`src/rtl/alu_control_mdu_pkg.sv`:
```
// Shared constants for the EX-stage ALU control decoder and the iterative MDU.
package alu_control_mdu_pkg;
  localparam logic [3:0] ALU_AND = 4'b0000;
  localparam logic [3:0] ALU_OR  = 4'b0001;
  localparam logic [3:0] ALU_ADD = 4'b0010;
  localparam logic [3:0] ALU_SLL = 4'b0011;
  localparam logic [3:0] ALU_SRL = 4'b0100;
  localparam logic [3:0] ALU_SRA = 4'b0101;
  localparam logic [3:0] ALU_SUB = 4'b0110;
  localparam logic [3:0] ALU_SLT = 4'b0111;
  localparam logic [3:0] ALU_MDU = 4'b1000;
  localparam logic [3:0] ALU_NOR = 4'b1100;
  localparam logic [3:0] ALU_ILL = 4'b1111;

  localparam logic [1:0] OP_ADD = 2'b00, OP_SUB = 2'b01, OP_RTYPE = 2'b10, OP_AND = 2'b11;

  localparam logic [5:0] F_ADD   = 6'b100000, F_SUB   = 6'b100010, F_AND  = 6'b100100;
  localparam logic [5:0] F_OR    = 6'b100101, F_SLT   = 6'b101010, F_NOR  = 6'b100111;
  localparam logic [5:0] F_SLL   = 6'b000000, F_SRL   = 6'b000010, F_SRA  = 6'b000011;
  localparam logic [5:0] F_MULT  = 6'b011000, F_MULTU = 6'b011001;
  localparam logic [5:0] F_DIV   = 6'b011010, F_DIVU  = 6'b011011;

  typedef enum logic [1:0] {S_IDLE, S_RUN, S_FIX} mdu_state_e;

  function automatic logic is_mdu(input logic [5:0] f);
    return f inside {F_MULT, F_MULTU, F_DIV, F_DIVU};
  endfunction
endpackage

```
`src/rtl/alu_control_mdu_if.sv`:
```
// EX-stage bus between the pipeline and the ALU control / MDU block.
interface alu_control_mdu_if #(parameter int WIDTH = 32);
  logic [1:0]       op;
  logic [5:0]       funct;
  logic             valid;
  logic             flush;
  logic [WIDTH-1:0] a, b;
  logic [3:0]       control;
  logic             illegal;
  logic             stall;
  logic             done;
  logic [WIDTH-1:0] hi, lo;

  modport master (output op, funct, valid, flush, a, b,
                  input  control, illegal, stall, done, hi, lo);
  modport slave  (input  op, funct, valid, flush, a, b,
                  output control, illegal, stall, done, hi, lo);
endinterface

```
`src/rtl/alu_control_mdu_core.sv`:
```
// Iterative MDU datapath: shift-add multiply, restoring divide, sign fix-up on magnitudes.
module mdu_core #(
  parameter int WIDTH = 32,
  localparam int CNT_W = $clog2(WIDTH)
) (
  input  logic             clk,
  input  logic             rst_n,
  input  logic             load_i,
  input  logic             step_i,
  input  logic             is_div_i,
  input  logic             sgn_i,
  input  logic [WIDTH-1:0] a_i,
  input  logic [WIDTH-1:0] b_i,
  output logic             cnt_zero_o,
  output logic [WIDTH-1:0] res_hi_o,
  output logic [WIDTH-1:0] res_lo_o
);
  logic [WIDTH-1:0] acc_q, acc_d, lo_q, lo_d, dv_q;
  logic [CNT_W-1:0] cnt_q;
  logic             div_q, neg_hi_q, neg_lo_q;
  logic             a_neg, b_neg;
  logic [WIDTH-1:0] a_mag, b_mag;
  logic [WIDTH:0]   sum, sh;
  logic [2*WIDTH-1:0] res;

  assign a_neg = sgn_i & a_i[WIDTH-1];
  assign b_neg = sgn_i & b_i[WIDTH-1];
  assign a_mag = a_neg ? -a_i : a_i;
  assign b_mag = b_neg ? -b_i : b_i;

  always_comb begin
    acc_d = acc_q;
    lo_d  = lo_q;
    sum   = '0;
    sh    = '0;
    if (div_q) begin
      sh = {acc_q, lo_q[WIDTH-1]};
      if (sh >= {1'b0, dv_q}) begin
        acc_d = WIDTH'(sh - {1'b0, dv_q});
        lo_d  = {lo_q[WIDTH-2:0], 1'b1};
      end else begin
        acc_d = sh[WIDTH-1:0];
        lo_d  = {lo_q[WIDTH-2:0], 1'b0};
      end
    end else begin
      sum   = {1'b0, acc_q} + {1'b0, (lo_q[0] ? dv_q : {WIDTH{1'b0}})};
      acc_d = sum[WIDTH:1];
      lo_d  = {sum[0], lo_q[WIDTH-1:1]};
    end
  end

  always_comb begin
    res = {acc_q, lo_q};
    if (!div_q) begin
      if (neg_lo_q) res = -res;
    end else begin
      if (neg_hi_q) res[2*WIDTH-1:WIDTH] = -acc_q;
      if (neg_lo_q) res[WIDTH-1:0]       = -lo_q;
    end
  end

  assign res_hi_o   = res[2*WIDTH-1:WIDTH];
  assign res_lo_o   = res[WIDTH-1:0];
  assign cnt_zero_o = (cnt_q == '0);

  always_ff @(posedge clk or negedge rst_n) begin
    if (!rst_n) begin
      acc_q <= '0; lo_q <= '0; dv_q <= '0; cnt_q <= '0;
      div_q <= 1'b0; neg_hi_q <= 1'b0; neg_lo_q <= 1'b0;
    end else if (load_i) begin
      div_q <= is_div_i;
      cnt_q <= CNT_W'(WIDTH-1);
      // Divide by zero preloads the architectural answer so FIX only has to copy it out.
      if (is_div_i && b_i == '0) begin
        acc_q <= a_i; lo_q <= '1; dv_q <= '0;
        neg_hi_q <= 1'b0; neg_lo_q <= 1'b0;
      end else begin
        acc_q <= '0; lo_q <= a_mag; dv_q <= b_mag;
        neg_lo_q <= a_neg ^ b_neg;
        neg_hi_q <= is_div_i ? a_neg : (a_neg ^ b_neg);
      end
    end else if (step_i) begin
      acc_q <= acc_d;
      lo_q  <= lo_d;
      cnt_q <= cnt_q - 1'b1;
    end
  end
endmodule

```
`src/rtl/alu_control_mdu.sv`:
```
// EX-stage ALU control decode plus MDU sequencing, HI/LO ownership and hazard stall.
module alu_control_mdu
  import alu_control_mdu_pkg::*;
#(
  parameter int WIDTH = 32
) (
  input  logic clk,
  input  logic rst_n,
  alu_control_mdu_if.slave bus
);
  mdu_state_e       state_q, state_d;
  logic [WIDTH-1:0] hi_q, lo_q, res_hi, res_lo;
  logic             done_q, wr, step, accept, mdu_op, cnt_zero;
  logic [3:0]       ctrl;
  logic             ill;

  always_comb begin
    ctrl = ALU_ILL;
    ill  = 1'b0;
    case (bus.op)
      OP_ADD: ctrl = ALU_ADD;
      OP_SUB: ctrl = ALU_SUB;
      OP_AND: ctrl = ALU_AND;
      default: begin
        case (bus.funct)
          F_ADD: ctrl = ALU_ADD;
          F_SUB: ctrl = ALU_SUB;
          F_AND: ctrl = ALU_AND;
          F_OR:  ctrl = ALU_OR;
          F_SLT: ctrl = ALU_SLT;
          F_NOR: ctrl = ALU_NOR;
          F_SLL: ctrl = ALU_SLL;
          F_SRL: ctrl = ALU_SRL;
          F_SRA: ctrl = ALU_SRA;
          F_MULT, F_MULTU, F_DIV, F_DIVU: ctrl = ALU_MDU;
          default: begin ctrl = ALU_ILL; ill = 1'b1; end
        endcase
      end
    endcase
  end

  assign mdu_op = bus.valid & (bus.op == OP_RTYPE) & is_mdu(bus.funct);
  assign accept = mdu_op & ~bus.flush & (state_q == S_IDLE);

  always_comb begin
    state_d = state_q;
    step    = 1'b0;
    wr      = 1'b0;
    case (state_q)
      S_IDLE: if (accept) state_d = (bus.funct[1] && bus.b == '0) ? S_FIX : S_RUN;
      S_RUN: begin
        step = 1'b1;
        if (bus.flush)    state_d = S_IDLE;
        else if (cnt_zero) state_d = S_FIX;
      end
      S_FIX: begin
        state_d = S_IDLE;
        wr      = ~bus.flush;
      end
      default: state_d = S_IDLE;
    endcase
  end

  mdu_core #(.WIDTH(WIDTH)) u_core (
    .clk       (clk),
    .rst_n     (rst_n),
    .load_i    (accept),
    .step_i    (step),
    .is_div_i  (bus.funct[1]),
    .sgn_i     (~bus.funct[0]),
    .a_i       (bus.a),
    .b_i       (bus.b),
    .cnt_zero_o(cnt_zero),
    .res_hi_o  (res_hi),
    .res_lo_o  (res_lo)
  );

  always_ff @(posedge clk or negedge rst_n) begin
    if (!rst_n) begin
      state_q <= S_IDLE;
      hi_q    <= '0;
      lo_q    <= '0;
      done_q  <= 1'b0;
    end else begin
      state_q <= state_d;
      done_q  <= wr;
      if (wr) begin
        hi_q <= res_hi;
        lo_q <= res_lo;
      end
    end
  end

  assign bus.control = ctrl;
  assign bus.illegal = ill;
  assign bus.stall   = (state_q != S_IDLE) | (mdu_op & (state_q != S_IDLE));
  assign bus.done    = done_q;
  assign bus.hi      = hi_q;
  assign bus.lo      = lo_q;
endmodule

```
`src/flat_wrapper.sv`:
```
// flat-port wrapper written by rule: the top's interface ports become plain ports
module alu_control_mdu_flat import alu_control_mdu_pkg::*;
#(
  parameter int WIDTH = 32
)
  (clk, rst_n, bus_op, bus_funct, bus_valid, bus_flush, bus_a, bus_b, bus_control, bus_illegal, bus_stall, bus_done, bus_hi, bus_lo);
  alu_control_mdu_if #(.WIDTH(WIDTH)) bus_i ();
  input  logic clk;
  input  logic rst_n;
  input wire logic [$bits(bus_i.op)-1:0] bus_op;
  input wire logic [$bits(bus_i.funct)-1:0] bus_funct;
  input wire logic [$bits(bus_i.valid)-1:0] bus_valid;
  input wire logic [$bits(bus_i.flush)-1:0] bus_flush;
  input wire logic [$bits(bus_i.a)-1:0] bus_a;
  input wire logic [$bits(bus_i.b)-1:0] bus_b;
  output wire logic [$bits(bus_i.control)-1:0] bus_control;
  output wire logic [$bits(bus_i.illegal)-1:0] bus_illegal;
  output wire logic [$bits(bus_i.stall)-1:0] bus_stall;
  output wire logic [$bits(bus_i.done)-1:0] bus_done;
  output wire logic [$bits(bus_i.hi)-1:0] bus_hi;
  output wire logic [$bits(bus_i.lo)-1:0] bus_lo;
  assign bus_i.op = bus_op;
  assign bus_i.funct = bus_funct;
  assign bus_i.valid = bus_valid;
  assign bus_i.flush = bus_flush;
  assign bus_i.a = bus_a;
  assign bus_i.b = bus_b;
  assign bus_control = bus_i.control;
  assign bus_illegal = bus_i.illegal;
  assign bus_stall = bus_i.stall;
  assign bus_done = bus_i.done;
  assign bus_hi = bus_i.hi;
  assign bus_lo = bus_i.lo;
  alu_control_mdu #(.WIDTH(WIDTH)) u_core (.clk(clk), .rst_n(rst_n), .bus(bus_i));
endmodule
```
`config.mk`:
```
export PLATFORM = asap7
export DESIGN_NAME = alu_control_mdu_flat
export DESIGN_NICKNAME = d
export VERILOG_FILES = /design/src/rtl/alu_control_mdu_pkg.sv /design/src/rtl/alu_control_mdu_if.sv /design/src/rtl/alu_control_mdu_core.sv /design/src/rtl/alu_control_mdu.sv /design/src/flat_wrapper.sv
export SDC_FILE = /design/constraint.sdc
export NUM_CORES = 1
export LEC_CHECK = 0
export CAP_MARGIN = 20
export CELL_PAD_IN_SITES_DETAIL_PLACEMENT = 0
export CELL_PAD_IN_SITES_GLOBAL_PLACEMENT = 1
export CORE_ASPECT_RATIO = 0.75
export CORE_UTILIZATION = 52
export CORNER = TC
export DETAILED_ROUTE_END_ITERATION = 6
export DONT_BUFFER_PORTS = 1
export MAX_ROUTING_LAYER = M5
export PLACE_DENSITY_LB_ADDON = 0.15
export SYNTH_ARGS = -nofsm -noshare
export SYNTH_HDL_FRONTEND = slang
export SYNTH_SLANG_ARGS = --single-unit
```
`constraint.sdc`:
```
# times in ps, capacitances in fF
create_clock -name clk -period 800 [get_ports clk]
set_clock_uncertainty 5 [all_clocks]
set_input_delay 80 -clock clk [delete_from_list [all_inputs] [get_ports clk]]
set_output_delay 80 -clock clk [all_outputs]
set_load 0.5 [all_outputs]
```
==> flow_summary_export.csv, run 1 <==
group,metric,value,unit
run_status,status,"finished, final reports clean",
floorplanning,die_area,633.6,um2
routing,routed_wl,8576,um
synthesis,ys_ff_latch,171,
cts,cts_setup_buffers,0,
synthesis,synth_area_leaders,"DFFASRHQNx1 23%, XNOR2x2 12%, AO21x1 8.7%",
sta,maxSlewHeadroom,0.07476,
worst_setup_path,r2r-start,"u_core.u_core.acc_q[9]",
cts,clk_pin_slew_worst_paths,16,ps
sta,worst_pin_slew,296.1,ps
grt,grt_pass1_wl,12310,um
floorplanning,ioPinCount,147,
cts,clockBufferDepth,2,
cts,cts_num_sinks,171,
worst_setup_path,cp-start-kind,"flop",
grt,grt_pass1_vias,19380,
routing,drt_first_pass_iters,4,
sta,period_needed,602.4,ps
power,combPwrFrac,0.547,
synthesis,synthDistinctLibCells,42,
synthesis,synth.avg_cell_area,0.1232,um2
synthesis,synth_seq_area_share,0.2325,
final_layout,nets,2388,
cts,clk_latency,88,ps
worst_setup_path,crit_type,"reg -> reg",
power,p_sw,0.6070,mW
final_layout,synthToLayoutAreaGrowth,4.137,%
cts,ctsHoldBuffers,13,
final_layout,fillerInstances,2963,
run,cap_violations,0,
routing,num_vias,23090,
worst_setup_path,crit_top_cell,"AO22x1",
synthesis,synth_top_area_share,0.2325,
cts,cts_tree,"done",
floorplanning,initial_core_util,0.5302,
hold_path,worstHoldPathType,"in -> async",
worst_setup_path,cp_slowest_cell,"DFFASRHQNx1",
worst_setup_path,rr_worst_depth,10,
routing,dr_wl_m4,1423,um
synthesis,synthFlopType,"DFFASRHQNx1",
routing,wl_m2,3130,um
sta,rsz0062_at_grt,"false",
worst_setup_path,crit_arrival,661,ps
routing,post-route-drc-count,0,
routing,ant_nets,0,
routing,drt_iter0_drc,678,
place,pre_cts_ws,215.0,ps
worst_setup_path,cp_cell_sequence,"INVx1 -> AO22x1 -> AO221x1 -> AO22x1 -> OR2x2 -> AOI21x1 -> AND2x2 -> OR5x1 -> OA211x2 -> AO21x1",
place,place.detailed.hpwl,6521,um
worst_setup_path,crit_buf_inv,1,
worst_setup_path,r2r_slack,198,ps
worst_setup_path,r2r_end,"u_core.u_core.acc_q[25]",
worst_setup_path,cp.required,858,ps
sta,hold_violations,0,
final_layout,num_antenna_cells,0,
power,clock_power_share,0.207,
worst_setup_path,endpoint_kind,"flop",
final_layout,final_core_util,0.5521,
synthesis,ys_warn_count,1,
sta,fin_tns_setup,0,ps
power,intPower,0.8056,mW
sta,setup_viol,0,
power,p_seq_frac,0.247,
sta,fmax,1660,MHz
routing,avgRoutedWirePerCell,3.422,um
worst_setup_path,crit_fanout,18,
final_layout,drive_gt1_frac,0.3745,
floorplanning,die-height,22.05,um
routing,viasPerCell,9.215,
grt,gr-usage-all-layers,0.2078,
cts,clock-root-buffer,"BUFx8",
power,vdd_drop_max,2.777,mV
cts,cts_made_buffers,17,
final_layout,final-seq-area,64.82,um2
cts,cts_max_level,4,
floorplanning,std_cell_rows,73,
grt,grt_max_degree,172,
synthesis,synth_area,278.8,um2
worst_setup_path,cpLargestDelayFamily,"compound AO/OA/AOI/OAI gates",
power,swShare,0.4296,
synthesis,syn_inst,2263,
synthesis,async_flop_share,1.000,
floorplanning,core,525.8,um2
routing,wl_m3,3760,um
place,io_buffers,0,
power,power_density,4867,mW/mm2
worst_setup_path,critical-path-max-stage-delay,124,ps
power,total_power,1.413,mW
sta,setup_ws,197.6,ps
sta,slew_violations,0,
power,p_leak,239.5,nW
routing,dr.max_layer_used,"M5",
sta,fin_crit_sh,0.7529,
sta,hold_ws,6.137,ps
final_layout,multi_input_area,194.3,um2
floorplanning,dieWidth,28.74,um
place,gp_congestion,0.7517,
synthesis,synth_top_area_cell,"DFFASRHQNx1",
grt,grt_overflow,0,
cell usage after synthesis, types with 36 or more instances:
| library cell | n |
|---|---|
| AO21x1 | 276 |
| XNOR2x2 | 201 |
| OA21x2 | 189 |
| AND2x2 | 186 |
| BUFx2 | 173 |
| DFFASRHQNx1 | 171 |
| INVx1 | 157 |
| NAND2x1 | 116 |
| AND3x1 | 86 |
| OR3x1 | 77 |
| NOR2x1 | 74 |
| OAI21x1 | 69 |
| OR2x2 | 57 |
| AND4x1 | 47 |
| XOR2x2 | 44 |
| OA211x2 | 43 |
| AOI21x1 | 36 |
per-layer routing:
layer,up-vias,global-route usage
M7,-,-
M6,0,-
M5,0,0.03606
M4,252,0.07490
M3,2197,0.2921
M2,12770,0.3830
M1,7874,-
stage by stage:
step	cell area, um2	cells
2_1_floorplan	286.2	2433
3_3_place_gp	280.3	2457
3_5_place_dp	280.3	2457
4_1_cts	289.3	2502
5_1_grt	290.3	2506
6_report	290.3	2506
final cells by class:
cell class                      instances  share of cell area
Multi-Input combinational cell       1759              0.6692
Inverter                              157             0.02376
Tie cell                              171             0.02576
Tap cell                              183             0.01838
Sequential cell                       171              0.2233
Clock buffer                           21             0.02019
Timing Repair Buffer                   33             0.01235
Clock inverter                         11            0.007082
flip-flops by register name, indices dropped and copies added (netlist names):
name and flops:
u_core.state_q 2, u_core.u_core.acc_q 32, u_core.bus.done 1, u_core.u_core.neg_hi_q 1, u_core.bus.lo 32, u_core.u_core.neg_lo_q 1
u_core.u_core.dv_q 32, u_core.u_core.lo_q 32, u_core.u_core.cnt_q 5, u_core.u_core.div_q 1, u_core.bus.hi 32
kinds of logic after synthesis:
family | count (synthesis) | share of synthesized area
compound gates | 756 | 0.2991
simple gates | 723 | 0.2397
buf+inv | 332 | 0.07050
xor+xnor | 245 | 0.1410
flops | 171 | 0.2325
fa+ha+maj | 35 | 0.01700
other cells | 1 | 0.0001569
how the worst max path moves through the flow:
stage	depth (start not counted)	startpoint	slack (ps)	end
floorplan	18	u_core.u_core.lo_q[0]	171	u_core.u_core.acc_q[29]
global placement	13	u_core.u_core.lo_q[0]	221	u_core.u_core.acc_q[29]
detailed placement	10	u_core.u_core.acc_q[9]	215	u_core.u_core.acc_q[10]
CTS	13	u_core.u_core.lo_q[0]	213	u_core.u_core.acc_q[31]
global route	10	u_core.u_core.acc_q[16]	191	u_core.u_core.acc_q[10]
finish	10	u_core.u_core.acc_q[9]	198	u_core.u_core.acc_q[25]
layout by cell type, fill, tap and decap left out, types with 8 or more instances in the layout:
master | synthesis | routed
AND2x2 | 186 | 186
AND3x1 | 86 | 86
AND4x1 | 47 | 47
AND5x1 | 17 | 17
AO21x1 | 276 | 275
AO221x1 | 19 | 19
AO22x1 | 11 | 11
AO31x2 | 10 | 10
AO32x1 | 33 | 33
AOI211x1 | 19 | 19
AOI21x1 | 36 | 36
BUFx16f | 0 | 16
BUFx2 | 173 | 16
BUFx3 | 2 | 14
DFFASRHQNx1 | 171 | 171
INVx1 | 157 | 155
MAJx2 | 33 | 33
NAND2x1 | 116 | 116
NAND3x1 | 8 | 8
NOR2x1 | 74 | 74
OA211x2 | 43 | 43
OA21x2 | 189 | 189
OA31x2 | 11 | 11
OAI21x1 | 69 | 69
OAI22x1 | 12 | 12
OR2x2 | 57 | 57
OR3x1 | 77 | 77
OR4x1 | 32 | 32
OR5x1 | 15 | 15
TIEHIx1 | 1 | 171
XNOR2x2 | 201 | 201
XOR2x2 | 44 | 44
power groups by stage:
stage	clock network (mW)	logic (mW)	registers, mW
after global placement	0	0.747	0.348
after global routing	0.301	0.794	0.352
after CTS	0.293	0.759	0.346
after floorplan	0	0.732	0.277
after detailed placement	0	0.750	0.350
final	0.292	0.773	0.348
(Power assumes the default switching activity.)
==> run 2, diff against run 1 <==
- CORE_UTILIZATION: 52 -> 47
- clock period: 800 -> 503 ps (I/O delays scaled with it)
==> run 2 against run 1 <==
Effect of this change:
- worst setup slack worse by 200 ps
- combinational power is 86% higher
- first-iteration DRC count is 11% lower
- clock power is 47% higher
- final area is 6.3% higher
- power is 65% higher
- clock-buffer cell count is 2 lower
- largest cell class unchanged
- register-to-register slack worse by 200 ps
- non-clock buffer count is 228 higher
- global-route usage is 1.0 points lower
- via count is 3.5% higher
- the run now ends with negative setup slack unresolved
==> flow_summary_export.csv, run 2 (same netlist as run 1, synthesis figures left out) <==
group,metric,value,unit
final_layout,nets,2616,
routing,avgRoutedWirePerCell,3.269,um
grt,gr-usage-all-layers,0.1975,
sta,worst_pin_slew,279.5,ps
power,vdd_drop_max,4.093,mV
sta,maxSlewHeadroom,0.1265,
cts,clock-root-buffer,"BUFx8",
run,cap_violations,0,
routing,drt_iter0_drc,601,
final_layout,synthToLayoutAreaGrowth,10.72,%
routing,routed_wl,8959,um
worst_setup_path,cp_cell_sequence,"BUFx3 -> BUFx10 -> OR5x1 -> AND3x1 -> NOR2x1 -> AND5x1 -> AO33x2 -> OR2x2 -> XNOR2x2 -> AOI211x1 -> AO221x1 -> BUFx2",
sta,fin_tns_setup,-7.045,ps
floorplanning,die-height,23.09,um
place,dpl_cell_area,293.1,um2
run_status,status,"finished with violations",
place,place.detailed.hpwl,6846,um
worst_setup_path,r2r_slack,-5,ps
worst_setup_path,cpLargestDelayFamily,"simple AND/OR/NAND/NOR gates",
sta,period_needed,508.2,ps
cts,cts_tree,"done",
routing,num_vias,23900,
floorplanning,std_cell_rows,77,
cts,cts_max_level,4,
place,gp_congestion,0.7282,
grt,grt_pass1_vias,20140,
power,power_density,7557,mW/mm2
place,dp.cells,2601,
cts,clockBufferDepth,2,
final_layout,final_core_util,0.5287,
sta,fin_crit_sh,1.010,
worst_setup_path,critical-path-max-stage-delay,65,ps
grt,grt_overflow,0,
final_layout,final_cell_mix,"274 x AO21x1, 201 x XNOR2x2, 189 x OA21x2, 186 x AND2x2",
worst_setup_path,rr_worst_depth,12,
final_layout,drive_gt1_frac,0.4309,
worst_setup_path,r2r_end,"u_core.u_core.acc_q[22]",
grt,use_m4,0.07007,
final_layout,multi_input_area,194.3,um2
final_layout,fillerInstances,3216,
hold_path,worstHoldPathType,"in -> async",
cts,clk_latency,91,ps
final_layout,final_common_cell,"AO21x1",
grt,top_usage_layer,"M2",
worst_setup_path,crit_arrival,565,ps
floorplanning,ioPinCount,147,
routing,viasPerCell,8.719,
cts,cts_made_buffers,17,
routing,ant_nets,0,
final_layout,num_antenna_cells,0,
worst_setup_path,r2r-start,"u_core.u_core.lo_q[0]",
floorplanning,dieWidth,30.12,um
worst_setup_path,crit_buf_inv,3,
worst_setup_path,crit_type,"reg -> reg",
sta,fmax,1968,MHz
grt,grt_pass1_wl,12650,um
cts,cts_num_sinks,171,
sta,setup_ws,-5.174,ps
grt,grt_max_degree,172,
grt,grtUsagem2,0.3638,
worst_setup_path,endpoint_kind,"flop",
final_layout,stdcell_count,2741,
run_status,violations,"negative setup slack",
power,p_leak,268.3,nW
grt,use_m3,0.2806,
place,io_buffers,0,
worst_setup_path,cp.required,560,ps
floorplanning,initial_core_util,0.4775,
routing,post-route-drc-count,0,
routing,drt_first_pass_iters,4,
worst_setup_path,cp_slowest_cell,"DFFASRHQNx1",
floorplanning,core,583.8,um2
cts,clk_pin_slew_worst_paths,16,ps
sta,setup_viol,2,
sta,slew_violations,0,
worst_setup_path,cp-start-kind,"flop",
power,total_power,2.333,mW
floorplanning,die_area,695.5,um2
final_layout,final-seq-area,64.82,um2
worst_setup_path,crit_fanout,47,
final_layout,fin_area,308.6,um2
sta,hold_violations,0,
-- run 2: cell count changes in the layout (fill, tap and decap cells not counted), sizes merged --
cell	previous run	this run
BUF	54	280
INV	164	167
CKINVDC	4	0
-- run 2: worst min-delay path, delay by kind of cell --
| kind | cells | cell delay, ps |
|---|---|---|
| buffers and inverters | 4 | 74 |
-- run 2: layout make-up --
type,instances,area share
Inverter,157,0.02234
Sequential cell,171,0.2100
Clock inverter,10,0.002787
Timing Repair Buffer,261,0.07473
Tie cell,171,0.02423
Clock buffer,19,0.01809
Multi-Input combinational cell,1759,0.6296
Tap cell,193,0.01823
-- run 2: routing by layer --
| metal | share of wire | routed length [um] |
|---|---|---|
| M7 | 0 | 0 |
| M6 | 0 | 0 |
| M5 | 0.030 | 267 |
| M4 | 0.15 | 1326 |
| M3 | 0.45 | 4024 |
| M2 | 0.37 | 3340 |
-- run 2: worst max path at each step --
stage / endpoint / slack (ps) / start / cells past startpoint
final: u_core.u_core.acc_q[22] / -5 / u_core.u_core.lo_q[0] / 12
after global routing: u_core.u_core.acc_q[31] / -0.5 / u_core.u_core.dv_q[0] / 12
after CTS: u_core.u_core.acc_q[22] / 8 / u_core.u_core.lo_q[0] / 13
after detailed placement: u_core.u_core.acc_q[29] / 19 / u_core.u_core.dv_q[0] / 12
after global placement: u_core.u_core.acc_q[29] / 21 / u_core.u_core.dv_q[0] / 12
after floorplan: u_core.u_core.acc_q[29] / -30 / u_core.u_core.lo_q[0] / 18
-- run 2: where the power goes --
group	total (mW)	switching, mW	internal (mW)
Combinational	1.44	0.714	0.730
Sequential	0.458	0.0792	0.379
Clock	0.430	0.186	0.244
Total	2.33	0.980	1.35
-- run 2: per-stage QoR --
| step | setup slack [ps] | hold WS, ps |
|---|---|---|
| final | -5.174 | 0.8291 |
| after global placement | 20.59 | 29.98 |
| after CTS | 8.086 | 0.08606 |
| after floorplan | -30.42 | 24.14 |
| after detailed placement | 18.80 | 28.94 |
| after global routing | -0.4902 | 0.3768 |
-- run 2: what timing repair did --
action | CTS | global route
setup buffers | 0 | 4
hold buffers | 91 | 14
endpoints found under the hold margin | 264 | 49
setup endpoints to repair | 0 | 5
